This design was run with modified .lib files in place of the original ASAP7 PDK's. Gate delays, capacitances and power were changed (see the excerpt below), so these are not the results of the original ASAP7. The PDK's .lef, .gds and wire RC files are unchanged.

==> config.mk <==
export PLATFORM = asap7
export DESIGN_NAME = match_event_logger_flat
export DESIGN_NICKNAME = d
export VERILOG_FILES = /design/src/rtl/match_evt_pkg.sv /design/src/rtl/match_event_logger_if.sv /design/src/rtl/match_evt_fifo_ctrl.sv /design/src/rtl/match_event_logger.sv /design/src/flat_wrapper.sv
export SDC_FILE = /design/constraint.sdc
export NUM_CORES = 1
export LEC_CHECK = 0
export BUFFER_PORTS_ARGS = -buffer_cell BUFx2_ASAP7_75t_R
export CORE_MARGIN = 1.5
export CORE_UTILIZATION = 58
export CORNER = TC
export DETAILED_ROUTE_END_ITERATION = 12
export GPL_TIMING_DRIVEN = 0
export HOLD_SLACK_MARGIN = 12.0
export PLACE_DENSITY = 0.88
export SLEW_MARGIN = 20
export SYNTH_ARGS = -nofsm -noshare
export SYNTH_HDL_FRONTEND = slang
export SYNTH_SLANG_ARGS = --single-unit
export TC_NLDM_LIB_FILES = /design/modified/asap7sc7p5t_AO_RVT_TT_nldm_211120.lib /design/modified/asap7sc7p5t_INVBUF_RVT_TT_nldm_220122.lib /design/modified/asap7sc7p5t_OA_RVT_TT_nldm_211120.lib /design/modified/asap7sc7p5t_SIMPLE_RVT_TT_nldm_211120.lib /design/modified/asap7sc7p5t_SEQ_RVT_TT_nldm_220123.lib
==> constraint.sdc <==
# times in ps, capacitances in fF
create_clock -name clk -period 470 [get_ports clk]
set_input_delay 23.5 -clock clk [delete_from_list [all_inputs] [get_ports clk]]
set_output_delay 23.5 -clock clk [all_outputs]
set_load 5 [all_outputs]
==> src/rtl/match_evt_pkg.sv <==
// Shared constants and helpers for the match event logger.
// Optional feature macro: MATCH_EVT_TAG_EN adds a 3-bit sequence tag to
// each entry. The entry is then 8 bits wide instead of 5.
package match_evt_pkg;

  localparam int unsigned COUNT_W = 5;
  localparam int unsigned TAG_W   = 3;

`ifdef MATCH_EVT_TAG_EN
  localparam int unsigned ENTRY_W = COUNT_W + TAG_W;
`else
  localparam int unsigned ENTRY_W = COUNT_W;
`endif

  typedef logic [ENTRY_W-1:0] entry_t;

  // The upstream match flag is registered one cycle after its count, so the
  // count that produced the match is one behind the current count.
  function automatic logic [COUNT_W-1:0] match_count(input logic [COUNT_W-1:0] c);
    return c - COUNT_W'(1);
  endfunction

endpackage

==> src/rtl/match_event_logger_if.sv <==
// Event capture and consumer bus for match_event_logger.
//   count_in, match_pulse : event source (upstream counter)
//   evt_data, evt_valid, evt_ready : FIFO head handshake
//   level, overflow : status
// The master modport is the logger, and the slave modport is its environment.
interface match_event_logger_if
  import match_evt_pkg::*;
#(
  parameter int unsigned DEPTH = 4
);
  logic [COUNT_W-1:0]           count_in;
  logic                         match_pulse;
  logic [ENTRY_W-1:0]           evt_data;
  logic                         evt_valid;
  logic                         evt_ready;
  logic [$clog2(DEPTH):0]       level;
  logic                         overflow;

  modport master (
    input  count_in, match_pulse, evt_ready,
    output evt_data, evt_valid, level, overflow
  );

  modport slave (
    output count_in, match_pulse, evt_ready,
    input  evt_data, evt_valid, level, overflow
  );
endinterface

==> src/rtl/match_evt_fifo_ctrl.sv <==
// Pointer and level bookkeeping for the event FIFO.
//   clk, rst  : clock and asynchronous active-high reset
//   push_req  : an event is presented this cycle
//   pop_req   : the consumer is ready
//   wr_en     : the push is accepted. Write storage at wr_ptr.
//   wr_ptr, rd_ptr : storage addresses (they wrap modulo DEPTH)
//   level, valid, overflow : status outputs
module match_evt_fifo_ctrl #(
  parameter int unsigned DEPTH = 4,
  localparam int unsigned PTR_W = $clog2(DEPTH),
  localparam int unsigned LVL_W = PTR_W + 1
) (
  input  logic             clk,
  input  logic             rst,
  input  logic             push_req,
  input  logic             pop_req,
  output logic             wr_en,
  output logic [PTR_W-1:0] wr_ptr,
  output logic [PTR_W-1:0] rd_ptr,
  output logic [LVL_W-1:0] level,
  output logic             valid,
  output logic             overflow
);

  logic [PTR_W-1:0] wr_ptr_q, wr_ptr_d, rd_ptr_q, rd_ptr_d;
  logic [LVL_W-1:0] level_q, level_d;
  logic             overflow_q, overflow_d;
  logic             push, pop;

  always_comb begin
    pop  = (level_q != '0) && pop_req;
    // When the FIFO is full, a push is accepted only if a pop frees the slot in the same cycle.
    push = push_req && ((level_q < LVL_W'(DEPTH)) || pop);

    wr_ptr_d   = push ? wr_ptr_q + PTR_W'(1) : wr_ptr_q;
    rd_ptr_d   = pop  ? rd_ptr_q + PTR_W'(1) : rd_ptr_q;
    level_d    = level_q;
    if (push && !pop) level_d = level_q + LVL_W'(1);
    else if (!push && pop) level_d = level_q - LVL_W'(1);
    overflow_d = overflow_q | (push_req & ~push);
  end

  always_ff @(posedge clk or posedge rst) begin
    if (rst) begin
      wr_ptr_q   <= '0;
      rd_ptr_q   <= '0;
      level_q    <= '0;
      overflow_q <= 1'b0;
    end else begin
      wr_ptr_q   <= wr_ptr_d;
      rd_ptr_q   <= rd_ptr_d;
      level_q    <= level_d;
      overflow_q <= overflow_d;
    end
  end

  assign wr_en    = push;
  assign wr_ptr   = wr_ptr_q;
  assign rd_ptr   = rd_ptr_q;
  assign level    = level_q;
  assign valid    = (level_q != '0);
  assign overflow = overflow_q;

endmodule

==> src/rtl/match_event_logger.sv <==
// Match event logger. It captures match events from a 5-bit match counter
// into a FIFO of DEPTH entries (a power of two, 2..16). Each entry is the
// count that produced the match. The head entry is offered to a
// valid/ready consumer.
//   clk, rst : clock and asynchronous active-high reset
//   bus      : match_event_logger_if.master (event input, FIFO head, status)
// Macro MATCH_EVT_TAG_EN: each entry also carries a 3-bit sequence tag in
// bits [7:5]. The tag advances on every event, including dropped events.
module match_event_logger
  import match_evt_pkg::*;
#(
  parameter int unsigned DEPTH = 4
) (
  input  logic                 clk,
  input  logic                 rst,
  match_event_logger_if.master bus
);

  localparam int unsigned PTR_W = $clog2(DEPTH);

  entry_t           mem_q [DEPTH];
  entry_t           entry;
  logic             wr_en;
  logic [PTR_W-1:0] wr_ptr, rd_ptr;

`ifdef MATCH_EVT_TAG_EN
  logic [TAG_W-1:0] tag_q, tag_d;

  always_comb begin
    tag_d = bus.match_pulse ? tag_q + TAG_W'(1) : tag_q;
    entry = {tag_q, match_count(bus.count_in)};
  end

  always_ff @(posedge clk or posedge rst) begin
    if (rst) tag_q <= '0;
    else     tag_q <= tag_d;
  end
`else
  always_comb begin
    entry = match_count(bus.count_in);
  end
`endif

  match_evt_fifo_ctrl #(.DEPTH(DEPTH)) u_ctrl (
    .clk      (clk),
    .rst      (rst),
    .push_req (bus.match_pulse),
    .pop_req  (bus.evt_ready),
    .wr_en    (wr_en),
    .wr_ptr   (wr_ptr),
    .rd_ptr   (rd_ptr),
    .level    (bus.level),
    .valid    (bus.evt_valid),
    .overflow (bus.overflow)
  );

  // Storage is not reset. A reset clears the pointers, and that discards the contents.
  always_ff @(posedge clk) begin
    if (wr_en) mem_q[wr_ptr] <= entry;
  end

  assign bus.evt_data = mem_q[rd_ptr];

endmodule

==> src/flat_wrapper.sv <==
// flat-port wrapper written by rule: the top's interface ports become plain ports
module match_event_logger_flat import match_evt_pkg::*;
#(
  parameter int unsigned DEPTH = 4
)
  (clk, rst, bus_count_in, bus_match_pulse, bus_evt_ready, bus_evt_data, bus_evt_valid, bus_level, bus_overflow);
  match_event_logger_if #(.DEPTH(DEPTH)) bus_i ();
  input  logic clk;
  input  logic rst;
  input wire logic [$bits(bus_i.count_in)-1:0] bus_count_in;
  input wire logic [$bits(bus_i.match_pulse)-1:0] bus_match_pulse;
  input wire logic [$bits(bus_i.evt_ready)-1:0] bus_evt_ready;
  output wire logic [$bits(bus_i.evt_data)-1:0] bus_evt_data;
  output wire logic [$bits(bus_i.evt_valid)-1:0] bus_evt_valid;
  output wire logic [$bits(bus_i.level)-1:0] bus_level;
  output wire logic [$bits(bus_i.overflow)-1:0] bus_overflow;
  assign bus_i.count_in = bus_count_in;
  assign bus_i.match_pulse = bus_match_pulse;
  assign bus_i.evt_ready = bus_evt_ready;
  assign bus_evt_data = bus_i.evt_data;
  assign bus_evt_valid = bus_i.evt_valid;
  assign bus_level = bus_i.level;
  assign bus_overflow = bus_i.overflow;
  match_event_logger #(.DEPTH(DEPTH)) u_core (.clk(clk), .rst(rst), .bus(bus_i));
endmodule
==> asap7_excerpts/config.mk <==
# From asap7/config.mk (excerpt)
# A value set with ?= is a default, which the design's own settings replace.
export DONT_USE_CELLS          = *x1p*_ASAP7* *xp*_ASAP7*
export DONT_USE_CELLS          += SDF* ICG*
export IO_PLACER_H             ?= M4
export IO_PLACER_V             ?= M5
export MIN_ROUTING_LAYER       ?= M2
export MIN_CLK_ROUTING_LAYER   ?= M4
export MAX_ROUTING_LAYER       ?= M7
==> asap7_excerpts/tech.lef <==
# From asap7/lef/asap7_tech_1x_201209.lef (excerpt)
LAYER M2
  TYPE ROUTING ;
  DIRECTION HORIZONTAL ;
  WIDTH 0.018 ;
  PITCH 0.045 0.036 ;
END M2
LAYER M3
  TYPE ROUTING ;
  DIRECTION VERTICAL ;
  PITCH 0.036 ;
  WIDTH 0.018 ;
END M3
LAYER M4
  TYPE ROUTING ;
  DIRECTION HORIZONTAL ;
  PITCH 0.048 ;
  WIDTH 0.024 ;
END M4
LAYER M5
  TYPE ROUTING ;
  DIRECTION VERTICAL ;
  PITCH 0.048 ;
  WIDTH 0.024 ;
END M5
LAYER M6
  TYPE ROUTING ;
  DIRECTION HORIZONTAL ;
  PITCH 0.064 ;
  WIDTH 0.032 ;
END M6
LAYER M7
  TYPE ROUTING ;
  DIRECTION VERTICAL ;
  PITCH 0.064 ;
  WIDTH 0.032 ;
  TYPE ROUTING ;
  DIRECTION VERTICAL ;
END M7
# From asap7/lef/asap7sc7p5t_28_R_1x_220121a.lef (excerpt)
SITE asap7sc7p5t
  CLASS CORE ;
  SIZE 0.054 BY 0.270 ;
END asap7sc7p5t
==> asap7_excerpts/setRC.tcl <==
# From asap7/setRC.tcl (excerpt)
# kohm/um and fF/um, for estimates until the routed wires are extracted.
set_layer_rc -layer M2 -resistance 4.62311E-02 -capacitance 1.84542E-01
set_layer_rc -layer M3 -resistance 3.63251E-02 -capacitance 1.53955E-01
set_layer_rc -layer M4 -resistance 2.03083E-02 -capacitance 1.89434E-01
set_layer_rc -layer M5 -resistance 1.93005E-02 -capacitance 1.71593E-01
set_layer_rc -layer M6 -resistance 1.18619E-02 -capacitance 1.76146E-01
set_layer_rc -layer M7 -resistance 1.25311E-02 -capacitance 1.47030E-01
set_wire_rc -signal -resistance 3.23151E-02 -capacitance 1.73323E-01
set_wire_rc -clock -resistance 5.13971E-02 -capacitance 1.44549E-01
==> asap7_excerpts/modified/cells.lib <==
/* modified .lib: these are not the original PDK's values */
/* Excerpt of the modified library that the flow read. It holds, for a selection of cell families,
   the type with the most total area after synthesis (run 1). It also covers part of the worst setup
   path after synthesis (run 1). Delay tables are given for some arcs of that path, cut to the rows
   and columns near its slews and loads. Where several tables fit an arc's edges, the slowest sets
   its delay; tables that set no delay on this path are left out. Further tables are examples, with
   their first few index points only. Units and nominal conditions, the same in each file, are given
   once. Other cells, attributes and tables are omitted. */
/* /design/modified/asap7sc7p5t_AO_RVT_TT_nldm_211120.lib (modified) */
library (asap7sc7p5t_AO_RVT_TT_nldm_211120) {
  delay_model : table_lookup;
  capacitive_load_unit (1,ff);
  leakage_power_unit : "1pW";
  time_unit : "1ps";
  voltage_unit : "1V";
  input_threshold_pct_fall : 50;
  input_threshold_pct_rise : 50;
  nom_voltage : 0.7;
  output_threshold_pct_fall : 50;
  output_threshold_pct_rise : 50;
  slew_lower_threshold_pct_fall : 10;
  slew_lower_threshold_pct_rise : 10;
  slew_upper_threshold_pct_fall : 90;
  slew_upper_threshold_pct_rise : 90;
  lu_table_template (delay_template_7x7_x1) {
    variable_1 : input_net_transition;
    variable_2 : total_output_net_capacitance;
  }
  power_lut_template (power_template_7x7_x1) {
    variable_1 : input_transition_time;
    variable_2 : total_output_net_capacitance;
  }
  cell (AO21x1_ASAP7_75t_R) {
    area : 0.08748;
    leakage_power () {
      value : 86.1464;
    }
    pin (Y) {
      direction : output;
      function : "(A1 * A2) + (B)";
      internal_power () {
        related_pin : "B";
        when : "(!A1 * !A2)";
        rise_power (power_template_7x7_x1) {
          index_1 ("5, 10, 20");
          index_2 ("0.72, 1.44");
          values ( \
            "0.15464, 0.160843", \
            "0.148275, 0.154128", \
            "0.142039, 0.146971" \
          );
        }
      }
    }
    pin (A1) {
      direction : input;
      capacitance : 0.550465;
    }
    pin (A2) {
      direction : input;
      capacitance : 0.56432;
    }
    pin (B) {
      direction : input;
      capacitance : 0.56503;
    }
  }
  cell (AOI211x1_ASAP7_75t_R) {
    area : 0.17496;
    pin (Y) {
      direction : output;
      function : "(!A1 * !B * !C) + (!A2 * !B * !C)";
      timing () {
        related_pin : "C";
        timing_sense : negative_unate;
        timing_type : combinational;
        when : "(!A1 * A2 * !B)";
        cell_rise (delay_template_7x7_x1) {
          index_1 ("5, 10, 20");
          index_2 ("0.72, 1.44, 2.88");
          values ( \
            "14.4631, 19.5632, 29.5995", \
            "15.9904, 21.1633, 31.2471", \
            "19.509, 24.6539, 34.5804" \
          );
        }
      }
    }
    pin (A1) {
      direction : input;
      capacitance : 0.813138;
    }
    pin (A2) {
      direction : input;
      capacitance : 0.896007;
    }
    pin (B) {
      direction : input;
      capacitance : 0.871865;
    }
    pin (C) {
      direction : input;
      capacitance : 0.954548;
    }
  }
}
/* /design/modified/asap7sc7p5t_INVBUF_RVT_TT_nldm_220122.lib (modified) */
library (asap7sc7p5t_INVBUF_RVT_TT_nldm_211120) {
  lu_table_template (delay_template_7x7_x1) {
    variable_1 : input_net_transition;
    variable_2 : total_output_net_capacitance;
  }
  cell (BUFx2_ASAP7_75t_R) {
    area : 0.0729;
    leakage_power () {
      value : 189.632;
    }
    pin (Y) {
      direction : output;
      function : "A";
    }
    pin (A) {
      direction : input;
      capacitance : 0.534279;
    }
  }
  cell (BUFx6f_ASAP7_75t_R) {
    area : 0.1458;
    pin (Y) {
      direction : output;
      function : "A";
      timing () {
        related_pin : "A";
        timing_sense : positive_unate;
        timing_type : combinational;
        cell_fall (delay_template_7x7_x1) {
          index_1 ("10, 20, 40");
          index_2 ("5.76, 11.52");
          values ( \
            "33.2935, 39.585", \
            "39.2098, 45.502", \
            "49.4358, 55.9467" \
          );
        }
      }
    }
    pin (A) {
      direction : input;
      capacitance : 1.20287;
    }
  }
  cell (INVx1_ASAP7_75t_R) {
    area : 0.04374;
    leakage_power () {
      value : 39.9039;
    }
    pin (Y) {
      direction : output;
      function : "!A";
    }
    pin (A) {
      direction : input;
      capacitance : 0.756312;
    }
  }
  cell (INVx4_ASAP7_75t_R) {
    area : 0.08748;
    pin (Y) {
      direction : output;
      function : "!A";
      timing () {
        related_pin : "A";
        timing_sense : negative_unate;
        timing_type : combinational;
        cell_rise (delay_template_7x7_x1) {
          index_1 ("20, 40");
          index_2 ("2.88, 5.76, 11.52");
          values ( \
            "10.6959, 14.3516, 20.124", \
            "14.3655, 19.3982, 26.9075" \
          );
        }
      }
    }
    pin (A) {
      direction : input;
      capacitance : 2.85047;
    }
  }
}
/* /design/modified/asap7sc7p5t_OA_RVT_TT_nldm_211120.lib (modified) */
library (asap7sc7p5t_OA_RVT_TT_nldm_211120) {
  lu_table_template (delay_template_7x7_x1) {
    variable_1 : input_net_transition;
    variable_2 : total_output_net_capacitance;
  }
  cell (OA21x2_ASAP7_75t_R) {
    area : 0.10206;
    leakage_power () {
      value : 160.04;
    }
    pin (Y) {
      direction : output;
      function : "(A1 * B) + (A2 * B)";
      timing () {
        related_pin : "A1";
        timing_sense : positive_unate;
        timing_type : combinational;
        cell_rise (delay_template_7x7_x1) {
          index_1 ("5, 10");
          index_2 ("1.44, 2.88");
          values ( \
            "26.504, 31.138", \
            "28.415, 33.0459" \
          );
        }
      }
    }
    pin (A1) {
      direction : input;
      capacitance : 0.621246;
    }
    pin (A2) {
      direction : input;
      capacitance : 0.655078;
    }
    pin (B) {
      direction : input;
      capacitance : 0.641372;
    }
  }
}
/* /design/modified/asap7sc7p5t_SIMPLE_RVT_TT_nldm_211120.lib (modified) */
library (asap7sc7p5t_SIMPLE_RVT_TT_nldm_211120) {
  lu_table_template (delay_template_7x7_x1) {
    variable_1 : input_net_transition;
    variable_2 : total_output_net_capacitance;
  }
  power_lut_template (power_template_7x7_x1) {
    variable_1 : input_transition_time;
    variable_2 : total_output_net_capacitance;
  }
  cell (AND2x4_ASAP7_75t_R) {
    area : 0.1458;
    pin (Y) {
      direction : output;
      function : "(A * B)";
      timing () {
        related_pin : "A";
        timing_sense : positive_unate;
        timing_type : combinational;
        cell_fall (delay_template_7x7_x1) {
          index_1 ("40, 80");
          index_2 ("2.88, 5.76");
          values ( \
            "50.9419, 55.9691", \
            "66.3567, 71.9194" \
          );
        }
      }
    }
    pin (A) {
      direction : input;
      capacitance : 1.06373;
    }
    pin (B) {
      direction : input;
      capacitance : 1.02587;
    }
  }
  cell (AND4x2_ASAP7_75t_R) {
    area : 0.11664;
    leakage_power () {
      value : 111.699;
    }
    pin (Y) {
      direction : output;
      function : "(A * B * C * D)";
    }
    pin (A) {
      direction : input;
      capacitance : 0.617866;
    }
    pin (B) {
      direction : input;
      capacitance : 0.573201;
    }
    pin (C) {
      direction : input;
      capacitance : 0.57063;
    }
    pin (D) {
      direction : input;
      capacitance : 0.588449;
    }
  }
  cell (FAx1_ASAP7_75t_R) {
    area : 0.20412;
    leakage_power () {
      value : 176.117;
    }
    pin (CON) {
      direction : output;
      function : "(!A * !B) + (!A * !CI) + (!B * !CI)";
    }
    pin (SN) {
      direction : output;
      function : "(A * B * !CI) + (A * !B * CI) + (!A * B * CI) + (!A * !B * !CI)";
      timing () {
        related_pin : "CI";
        timing_sense : non_unate;
        timing_type : combinational;
        cell_fall (delay_template_7x7_x1) {
          index_1 ("10, 20");
          index_2 ("0.72, 1.44");
          values ( \
            "49.8087, 67.8814", \
            "53.6042, 71.6542" \
          );
        }
      }
    }
    pin (A) {
      direction : input;
      capacitance : 2.2837;
    }
    pin (B) {
      direction : input;
      capacitance : 2.49589;
    }
    pin (CI) {
      direction : input;
      capacitance : 1.86807;
    }
  }
  cell (NAND2x1_ASAP7_75t_R) {
    area : 0.08748;
    leakage_power () {
      value : 91.2355;
    }
    pin (Y) {
      direction : output;
      function : "(!A) + (!B)";
      internal_power () {
        related_pin : "B";
        rise_power (power_template_7x7_x1) {
          index_1 ("5, 10, 20");
          index_2 ("0.72, 1.44, 2.88");
          values ( \
            "0.217162, 0.225801, 0.232798", \
            "0.208619, 0.215387, 0.223216", \
            "0.200168, 0.205317, 0.213118" \
          );
        }
      }
    }
    pin (A) {
      direction : input;
      capacitance : 1.37635;
    }
    pin (B) {
      direction : input;
      capacitance : 1.37656;
    }
  }
  cell (NAND3x1_ASAP7_75t_R) {
    area : 0.16038;
    pin (Y) {
      direction : output;
      function : "(!A) + (!B) + (!C)";
      timing () {
        related_pin : "C";
        timing_sense : negative_unate;
        timing_type : combinational;
        cell_rise (delay_template_7x7_x1) {
          index_1 ("20, 40, 80");
          index_2 ("2.88, 5.76, 11.52, 23.04");
          values ( \
            "35.7873, 50.3646, 78.9654, 135.952", \
            "45.1915, 59.8362, 88.3906, 145.131", \
            "61.9676, 78.8118, 107.792, 164.524" \
          );
        }
      }
    }
    pin (A) {
      direction : input;
      capacitance : 1.79808;
    }
    pin (B) {
      direction : input;
      capacitance : 1.75186;
    }
    pin (C) {
      direction : input;
      capacitance : 1.67912;
    }
  }
  cell (NOR2x1_ASAP7_75t_R) {
    area : 0.08748;
    leakage_power () {
      value : 59.0852;
    }
    pin (Y) {
      direction : output;
      function : "(!A * !B)";
      timing () {
        related_pin : "A";
        timing_sense : negative_unate;
        timing_type : combinational;
        cell_rise (delay_template_7x7_x1) {
          index_1 ("5, 10, 20");
          index_2 ("0.72, 1.44");
          values ( \
            "15.9534, 20.7761", \
            "18.538, 23.3987", \
            "22.6415, 28.0503" \
          );
        }
      }
    }
    pin (A) {
      direction : input;
      capacitance : 1.1816;
    }
    pin (B) {
      direction : input;
      capacitance : 1.20027;
    }
  }
  cell (OR3x1_ASAP7_75t_R) {
    area : 0.08748;
    leakage_power () {
      value : 89.8957;
    }
    pin (Y) {
      direction : output;
      function : "(A) + (B) + (C)";
      timing () {
        related_pin : "A";
        timing_sense : positive_unate;
        timing_type : combinational;
        cell_rise (delay_template_7x7_x1) {
          index_1 ("5, 10");
          index_2 ("0.72, 1.44, 2.88");
          values ( \
            "18.7596, 23.0746, 31.2748", \
            "21.1224, 25.4292, 33.6423" \
          );
        }
      }
    }
    pin (A) {
      direction : input;
      capacitance : 0.63883;
    }
    pin (B) {
      direction : input;
      capacitance : 0.597307;
    }
    pin (C) {
      direction : input;
      capacitance : 0.597616;
    }
  }
  cell (TIEHIx1_ASAP7_75t_R) {
    area : 0.04374;
    leakage_power () {
      value : 1.27141;
    }
    pin (H) {
      direction : output;
      function : "1";
    }
  }
  cell (XNOR2x2_ASAP7_75t_R) {
    area : 0.16038;
    leakage_power () {
      value : 293.306;
    }
    pin (Y) {
      direction : output;
      function : "(A * B) + (!A * !B)";
      timing () {
        related_pin : "A";
        timing_sense : positive_unate;
        timing_type : combinational;
        when : "B";
        cell_rise (delay_template_7x7_x1) {
          index_1 ("5, 10");
          index_2 ("1.44, 2.88");
          values ( \
            "36.8678, 43.0897", \
            "38.8116, 45.0328" \
          );
        }
      }
    }
    pin (A) {
      direction : input;
      capacitance : 0.972655;
    }
    pin (B) {
      direction : input;
      capacitance : 0.940348;
    }
  }
}
/* /design/modified/asap7sc7p5t_SEQ_RVT_TT_nldm_220123.lib (modified) */
library (asap7sc7p5t_SEQ_RVT_TT_nldm_220123) {
  lu_table_template (delay_template_7x7) {
    variable_1 : input_net_transition;
    variable_2 : total_output_net_capacitance;
  }
  power_lut_template (passive_power_template_7x1) {
    variable_1 : input_transition_time;
  }
  cell (DFFASRHQNx1_ASAP7_75t_R) {
    area : 0.37908;
    pin (QN) {
      direction : output;
      function : "IQN";
      timing () {
        related_pin : "CLK";
        timing_sense : non_unate;
        timing_type : rising_edge;
        cell_fall (delay_template_7x7) {
          index_1 ("5, 10");
          index_2 ("0.72, 1.44, 2.88");
          values ( \
            "52.8395, 58.7143, 67.8883", \
            "54.5681, 60.4565, 69.6349" \
          );
        }
      }
    }
    pin (CLK) {
      direction : input;
      capacitance : 0.629543;
    }
    pin (D) {
      direction : input;
      capacitance : 0.763883;
    }
    pin (RESETN) {
      direction : input;
      capacitance : 1.00611;
    }
    pin (SETN) {
      direction : input;
      capacitance : 1.46805;
    }
    ff (IQN,IQNN) {
      clear : "!SETN";
      clocked_on : "CLK";
      next_state : "!D";
      preset : "!RESETN";
    }
  }
  cell (DFFHQNx1_ASAP7_75t_R) {
    area : 0.2916;
    leakage_power () {
      value : 264.198;
    }
    pin (QN) {
      direction : output;
      function : "IQN";
    }
    pin (CLK) {
      direction : input;
      capacitance : 0.645641;
      internal_power () {
        when : "(!D * !QN)";
        fall_power (passive_power_template_7x1) {
          index_1 ("5, 10");
          values ( \
            "0.998476, 0.992505" \
          );
        }
      }
    }
    pin (D) {
      direction : input;
      capacitance : 0.759998;
    }
    ff (IQN,IQNN) {
      clocked_on : "CLK";
      next_state : "!D";
    }
  }
}
Results with the modified .lib:
# --- The excerpt's cells in the synthesized netlist (run 1) ---
synth_cell_usage:
  columns: ["lib_cell", "count", "area_um2"]
  rows:
  - ["DFFHQNx1", 20, 5.832]
  - ["DFFASRHQNx1", 8, 3.033]
  - ["NAND2x1", 21, 1.837]
  - ["AO21x1", 17, 1.487]
  - ["OA21x2", 14, 1.429]
  - ["INVx1", 20, 0.875]
  - ["XNOR2x2", 5, 0.802]
  - ["AND4x2", 6, 0.700]
  - ["BUFx2", 6, 0.437]
  - ["NOR2x1", 5, 0.437]
  - ["OR3x1", 5, 0.437]
  - ["BUFx6f", 2, 0.292]
  - ["FAx1", 1, 0.204]
  - ["AOI211x1", 1, 0.175]
  - ["NAND3x1", 1, 0.160]
  - ["AND2x4", 1, 0.146]
  - ["INVx4", 1, 0.087]
  - ["TIEHIx1", 1, 0.044]
  - ["other types (9)", 26, 2.974]
  - ["total", 161, 21.389]

# --- Worst setup path after synthesis (run 1), arc by arc ---
# OpenSTA, ideal clock, no wires.
synth_path_start:
  path_type: "register to register"
  launch_clk_at_ps: 0.0
synth_arcs:
  columns: ["lib_cell", "arc", "edge_in_out", "input_transition_ps", "fanout", "load_cap_fF", "cell_delay_ps", "out_arrival_ps"]
  rows:
  - ["DFFASRHQNx1", "CLK->QN", "rise->fall", 0.0, 1, 1.20, 55.0, 55.0]
  - ["BUFx6f", "A->Y", "fall->fall", 25.9, 8, 8.02, 44.7, 99.7]
  - ["NAND3x1", "C->Y", "fall->rise", 23.6, 4, 7.50, 60.7, 160.4]
  - ["NAND2x1", "B->Y", "rise->fall", 98.8, 3, 2.20, 34.4, 194.9]
  - ["AND2x4", "A->Y", "fall->fall", 43.2, 3, 4.18, 54.5, 249.3]
  - ["INVx4", "A->Y", "fall->rise", 21.2, 3, 2.75, 10.7, 260.1]
  - ["FAx1", "CI->SN", "rise->fall", 11.6, 2, 1.38, 66.9, 327.0]
  - ["AND3x1", "B->Y", "fall->fall", 60.9, 1, 0.95, 47.7, 374.7]
  - ["AOI211x1", "C->Y", "fall->rise", 18.1, 1, 0.76, 19.2, 393.8]
synth_capture:
  t_arrival_ps: 393.8
  required_ps: 444.6
  path_slack_ps: 50.7

Results with the modified .lib:
==> results.toml, run 1 <==
[finish]
utilization = 0.7062
nets = 212
register_area_um2 = 8.865
fillerInstances = 187
synthToLayoutAreaGrowth_pct = 18.61
stdcell_count = 245
multi_input_area_um2 = 10.79
final_layout_size_suffix_gt1_frac = 0.4179
insertedDiodeCount = 0

[drt]
drt_iter0_markers = 16
drc_errors = 0
ant_nets = 0
m2_length_um = 129
dr.pass1.iters = 2
m3_length_um = 195
route.m4.wl_um = 28
postRouteWirelength_um = 370
vias = 1520
via_per_inst = 6.204
wl_per_cell_um = 1.510

[clock_tree]
htreeDepth = 1
clock_latency_ps = 96
cts_made_buffers = 3
cts_tree = "built"
clock_sinks = 28
cts_buffer_depth = 2
cts_post_setup_buffers_inserted = 0
ctsRootBufferMaster = "BUFx2"
path_clk_slew_ps = 93

[power]
pwr_density_cell_mw_per_mm2 = 21590
p_clk_frac = 0.065
p_sw_uw = 176.1
pwr-share-seq = 0.469
p_int_uw = 371.6
combPwrFrac = 0.466
peakVddDrop_v = 0.005384
swShare = 0.3215
leakage_uw = 0.02012

[setup_path]
r2r-end = "u_core.u_ctrl.level[1]"
endpoint_kind = "output pin"
cp_data_required_time_ps = 447
crit_path_end = "bus_evt_data[3]"
start_kind = "register"
reg2regPathDepth = 8
cp.arrival_ps = 426
r2r-start = "u_core.u_ctrl.level[2]"
path_max_fanout = 10
regToRegSetupSlack_ps = 32
cp-startpoint = "u_core.u_ctrl.rd_ptr[1]"
critPathKind = "register to output pin"

[yosys]
synth-simple-area-share = 0.2161
synth_xor_area_frac = 0.04499
syn-cell-area_um2 = 21.39
syn_area_per_cell_um2 = 0.1329
synth_compound_area_frac = 0.2338
synthAdderAreaFrac = 0.009543
ys_ff_latch = 28
synth_comb_area_leader = "compound AO/OA/AOI/OAI gates"
synth-seq-area-share = 0.4145
syn-instance-count = 161
yosysWarnings = 1
ys_types = 27

[sta]
finalSetupViolCount = 0
finalMaxSlewViolations = 0
finalClockSkew_ps = 8.475
period_share = 0.9566
hold_ws_ps = 14.48
period_needed_ps = 449.6
rsz0062_at_grt = "no"
max_slew_margin = 0.6563
tns_ps = 0
max_slew.worst_pin.slew_ps = 110.0
finalHoldViolCount = 0
max_freq_ghz = 2.224

[status]
outcome = "finished clean"

[min_path]
hp-class = "input port to register"

[floorplan]
fp.dieW_um = 9.072
rows = 22
io_pins = 19
core-area_um2 = 35.93
start_util = 0.5954
die_h_um = 9.072
die_area_um2 = 82.30

[global_route]
grt_pass1_vias = 1428
track_usage = 0.05869
grt_max_degree = 16
grt_pass1_wl_um = 614
overflow = 0

[placed_design]
dp_hpwl_um = 277.1
io_buffer_count = 17
globalplace.congestion = 0.4860
dp_cells = 229

[run]
drv_cap = 0
registers in the layout (all words and copies together) (netlist names):
signal                  cells
u_core.u_ctrl.rd_ptr        2
u_core.mem_q               20
u_core.u_ctrl.wr_ptr        2
u_core.u_ctrl.level         3
u_core.u_ctrl.overflow      1
power by group through the flow:
stage | sequential [uW] | combinational, uW | clock, uW
3_5_place_dp | 262 | 254 | 0
5_1_grt | 259 | 264 | 37.3
2_1_floorplan | 258 | 217 | 0
4_1_cts | 257 | 256 | 35.8
6_report | 257 | 255 | 35.6
3_3_place_gp | 261 | 250 | 0
logic make-up (layout without fill, tap and decap cells):
kind of cell	count (synthesis)	in the layout
compound gates	48	48
simple gates	48	48
buf+inv	29	62
flops	28	28
xor+xnor	6	6
fa+ha+maj	1	1
other cells	1	8
worst max-delay path, stage by stage, from the launching register on:
cell,delay [ps]
DFFASRHQNx1,85
BUFx2,86
NOR2x1,47
AO21x1,36
AO21x1,26
BUFx2,48
metal layers:
metal  part of all wire  GRT usage  up-vias
M6                    0          0        0
M3                 0.53     0.1289       90
M5                0.043    0.01976        0
M7                    0          0        -
M4                0.076   0.009764       16
M1                    -          -      602
M2                 0.35     0.1243      812
Yosys cell counts (all sizes together):
library cell / instances / share of area
NAND3: 1 / 0.0075
INV: 21 / 0.045
XNOR2: 5 / 0.037
AND4: 6 / 0.033
DFFASRHQN: 8 / 0.14
OR2: 1 / 0.0041
DFFHQN: 20 / 0.27
TIEHI: 1 / 0.0020
AOI21: 4 / 0.022
OA211: 8 / 0.044
AO21: 17 / 0.070
OR3: 5 / 0.020
AND3: 3 / 0.012
XOR2: 1 / 0.0075
AND2: 4 / 0.019
AOI211: 1 / 0.0082
OA21: 14 / 0.067
BUF: 8 / 0.034
OAI21: 3 / 0.016
FA: 1 / 0.0095
AO221: 1 / 0.0075
NOR2: 7 / 0.034
NAND2: 21 / 0.086
area by class of cell:
class / instances / area share
clock buffer: 3 / 0.008621
clock inverter: 1 / 0.002299
sequential: 28 / 0.3494
buffer: 8 / 0.02874
timing repair buffer: 29 / 0.08333
multi-input combinational: 103 / 0.4253
tie: 8 / 0.01379
inverter: 21 / 0.03793
tap: 44 / 0.05057
worst min path at each step:
| stage | from | to | slack, ps | cells after the start |
|---|---|---|---|---|
| floorplan | rst | u_core.u_ctrl.level[0] | 24 | 1 |
| global placement | rst | u_core.u_ctrl.overflow | 56 | 2 |
| detailed placement | rst | u_core.u_ctrl.overflow | 57 | 2 |
| CTS | bus_match_pulse | u_core.u_ctrl.level[1] | 12 | 4 |
| global route | bus_evt_ready | u_core.u_ctrl.level[2] | 13 | 5 |
| finish | bus_evt_ready | u_core.u_ctrl.level[2] | 14 | 5 |
placed cells by master, fill, tap and decap left out, types with 6 or more instances in the layout:
| cell | count |
|---|---|
| AND4x2 | 6 |
| BUFx2 | 38 |
| TIEHIx1 | 8 |
| DFFHQNx1 | 20 |
| OA211x2 | 8 |
| DFFASRHQNx1 | 8 |
| NAND2x1 | 21 |
| INVx1 | 20 |
| OA21x2 | 14 |
| AO21x1 | 17 |
metrics by stage:
step	total power [uW]	setup slack [ps]	instance area, um^2
global route	560.9	9.650	25.37
floorplan	475.0	50.73	21.70
detailed placement	515.7	51.82	24.22
CTS	548.8	21.34	25.37
global placement	510.9	64.40	24.22
finish	547.8	20.40	25.37
timing repair:
item | CTS | global route
endpoints found under the hold margin | 26 | 0
hold buffers | 12 | 0
resized for setup | 0 | 0
No activity file was read; power rests on OpenSTA's default activity.
==> inputs of run 2 (changes only) <==
--- a/config.mk
+++ b/config.mk
@@ -7,12 +7,14 @@
 export LEC_CHECK = 0
 export BUFFER_PORTS_ARGS = -buffer_cell BUFx2_ASAP7_75t_R
 export CORE_MARGIN = 1.5
-export CORE_UTILIZATION = 58
+export CORE_UTILIZATION = 60
 export CORNER = TC
+export CTS_BUF_LIST = BUFx8_ASAP7_75t_R
 export DETAILED_ROUTE_END_ITERATION = 12
 export GPL_TIMING_DRIVEN = 0
 export HOLD_SLACK_MARGIN = 12.0
-export PLACE_DENSITY = 0.88
+export PLACE_DENSITY = 0.9
+export RECOVER_POWER = 25
 export SLEW_MARGIN = 20
 export SYNTH_ARGS = -nofsm -noshare
 export SYNTH_HDL_FRONTEND = slang
Results with the modified .lib:
==> run 2 against run 1 <==
Combinational power is essentially flat; wire length decreased by 1.9%; largest power group unchanged; cell count fell by 2.9%; non-clock buffer count down 5; register-to-register slack better by 5 ps; hold slack gained 6.4 ps; clock skew down 5.4 ps; via count decreased by 3.8%; first-iteration DRC count rose by 44%.
==> results.toml, run 2 (synthesis gave the netlist of run 1 again) <==
[finish]
multi_input_area_um2 = 10.79
fillerInstances = 163
final_layout_size_suffix_gt1_frac = 0.4031
register_area_um2 = 8.865
largest_register_ffs = 20
nets = 207
layout_common_cells = "BUFx2, NAND2x1, INVx1, DFFHQNx1, AO21x1"
final_common_cell = "BUFx2"
insertedDiodeCount = 0
top_register = "u_core.mem_q"
synthToLayoutAreaGrowth_pct = 18.06

[sta]
max_slew_margin = 0.6473
finalClockSkew_ps = 3.114
finalSetupViolCount = 0
finalHoldViolCount = 0
period_share = 0.9201
rsz0062_at_grt = "no"
finalMaxSlewViolations = 0
max_freq_ghz = 2.312
tns_ps = 0
setup_slack_ps = 37.54
hold_ws_ps = 20.84
max_slew.worst_pin.slew_ps = 112.9
period_needed_ps = 432.5

[clock_tree]
cts_made_buffers = 3
clock_latency_ps = 83
htreeDepth = 1
path_clk_slew_ps = 35
clock_sinks = 28
cts_post_setup_buffers_inserted = 0
ctsRootBufferMaster = "BUFx8"
cts_tree = "built"
cts_buffer_depth = 2

[power]
p_clk_frac = 0.100
leakage_uw = 0.02035
combPwrFrac = 0.448
pwr-share-seq = 0.451
p_sw_uw = 177.1
p_int_uw = 390.8
peakVddDrop_v = 0.006588
pwr_density_cell_mw_per_mm2 = 22490
swShare = 0.3119

[setup_path]
cp.arrival_ps = 499
cp-startpoint = "u_core.u_ctrl.level[2]"
r2r-start = "u_core.u_ctrl.level[2]"
reg2regPathDepth = 8
crit_top_cell = "NOR2x2"
r2r-end = "u_core.u_ctrl.level[1]"
path_max_fanout = 8
cp_data_required_time_ps = 537
path_delay_family = "simple AND/OR/NAND/NOR gates"
crit_buf_inv = 2
regToRegSetupSlack_ps = 38
start_kind = "register"
crit_chain = "BUFx6f > NOR2x2 > NOR2x2 > AND2x4 > INVx4 > FAx1 > AND3x1 > AOI211x1"
critPathKind = "register to register"
crit_slowest_cell = "FAx1"
slowest_delay_ps = 80
endpoint_kind = "register"

[drt]
dr.pass1.iters = 2
vias = 1463
via_per_inst = 6.147
postRouteWirelength_um = 363
drt_iter0_markers = 23
wl_per_cell_um = 1.525
ant_nets = 0
drc_errors = 0

[placed_design]
io_buffer_count = 17
preCtsSetupSlack_ps = 45.28
dp_hpwl_um = 274.6
globalplace.congestion = 0.5397

[global_route]
track_usage = 0.05890
overflow = 0
grt_pass1_wl_um = 605
grt_pass1_vias = 1394
grt_max_degree = 16

[floorplan]
io_pins = 19
fp.dieW_um = 8.970
start_util = 0.6351
die_h_um = 8.970
rows = 21
die_area_um2 = 80.46
core-area_um2 = 33.68

[run]
drv_cap = 0

[min_path]
hold_start = "bus_count_in[1]"
hp-class = "input port to register"
holdPathStages = 4
hold_end = "u_core.mem_q[2][2]"

[status]
outcome = "finished clean"
[run 2: changes by cell type in the layout (fill, tap and decap cells not counted), sizes merged]
cell  previous run  this run
BUF             40        35
[run 2: layout make-up]
type                            instances  area share
Tie cell                                8     0.01386
Clock inverter                          1    0.002309
Sequential cell                        28      0.3510
Buffer                                  8     0.02887
Timing Repair Buffer                   24     0.06928
Multi-Input combinational cell        103      0.4273
Inverter                               21     0.03811
Clock buffer                            3     0.02079
Tap cell                               42     0.04850
[run 2: tightest hold or removal path, delay by kind of cell]
family	cells	cell delay, ps
simple gates	1	16
buf+inv	1	31
compound gates	2	53
[run 2: stage by stage]
step / power [uW] / util / cells / area [um^2]
floorplan: 475.0 / - / 168 / 21.70
CTS: 568.6 / 0.7498 / 238 / 25.25
global route: 581.1 / 0.7498 / 238 / 25.25
global placement: 511.2 / 0.7173 / 227 / 24.16
finish: 567.9 / 0.7498 / 238 / 25.25
detailed placement: 515.8 / 0.7173 / 227 / 24.16
[run 2: how the worst max path moves through the flow]
stage	endpoint	slack, ps	cells past startpoint
3_3_place_gp	u_core.u_ctrl.level[1]	67	8
5_1_grt	u_core.u_ctrl.level[1]	23	8
3_5_place_dp	u_core.u_ctrl.level[1]	45	8
2_1_floorplan	u_core.u_ctrl.level[1]	51	8
4_1_cts	u_core.u_ctrl.level[1]	42	8
6_report	u_core.u_ctrl.level[1]	38	8
[run 2: power groups by stage]
| stage | Sequential, uW | Clock, uW | Combinational [uW] |
|---|---|---|---|
| 3_5_place_dp | 263 | 0 | 253 |
| 3_3_place_gp | 261 | 0 | 250 |
| 5_1_grt | 258 | 59.3 | 263 |
| 4_1_cts | 256 | 57.1 | 255 |
| 2_1_floorplan | 258 | 0 | 217 |
| 6_report | 256 | 57.0 | 255 |
[run 2: metal layers]
layer / global-route usage / wire [um]
M7: 0 / 0
M6: 0 / 0
M5: 0.02486 / 20
M2: 0.1221 / 140
M4: 0.01615 / 18
M3: 0.1236 / 184
[run 2: what timing repair did]
action                                 4_1_cts  5_1_grt
gates resized for setup                      0        0
hold buffers                                 7        0
endpoints found under the hold margin       19        0
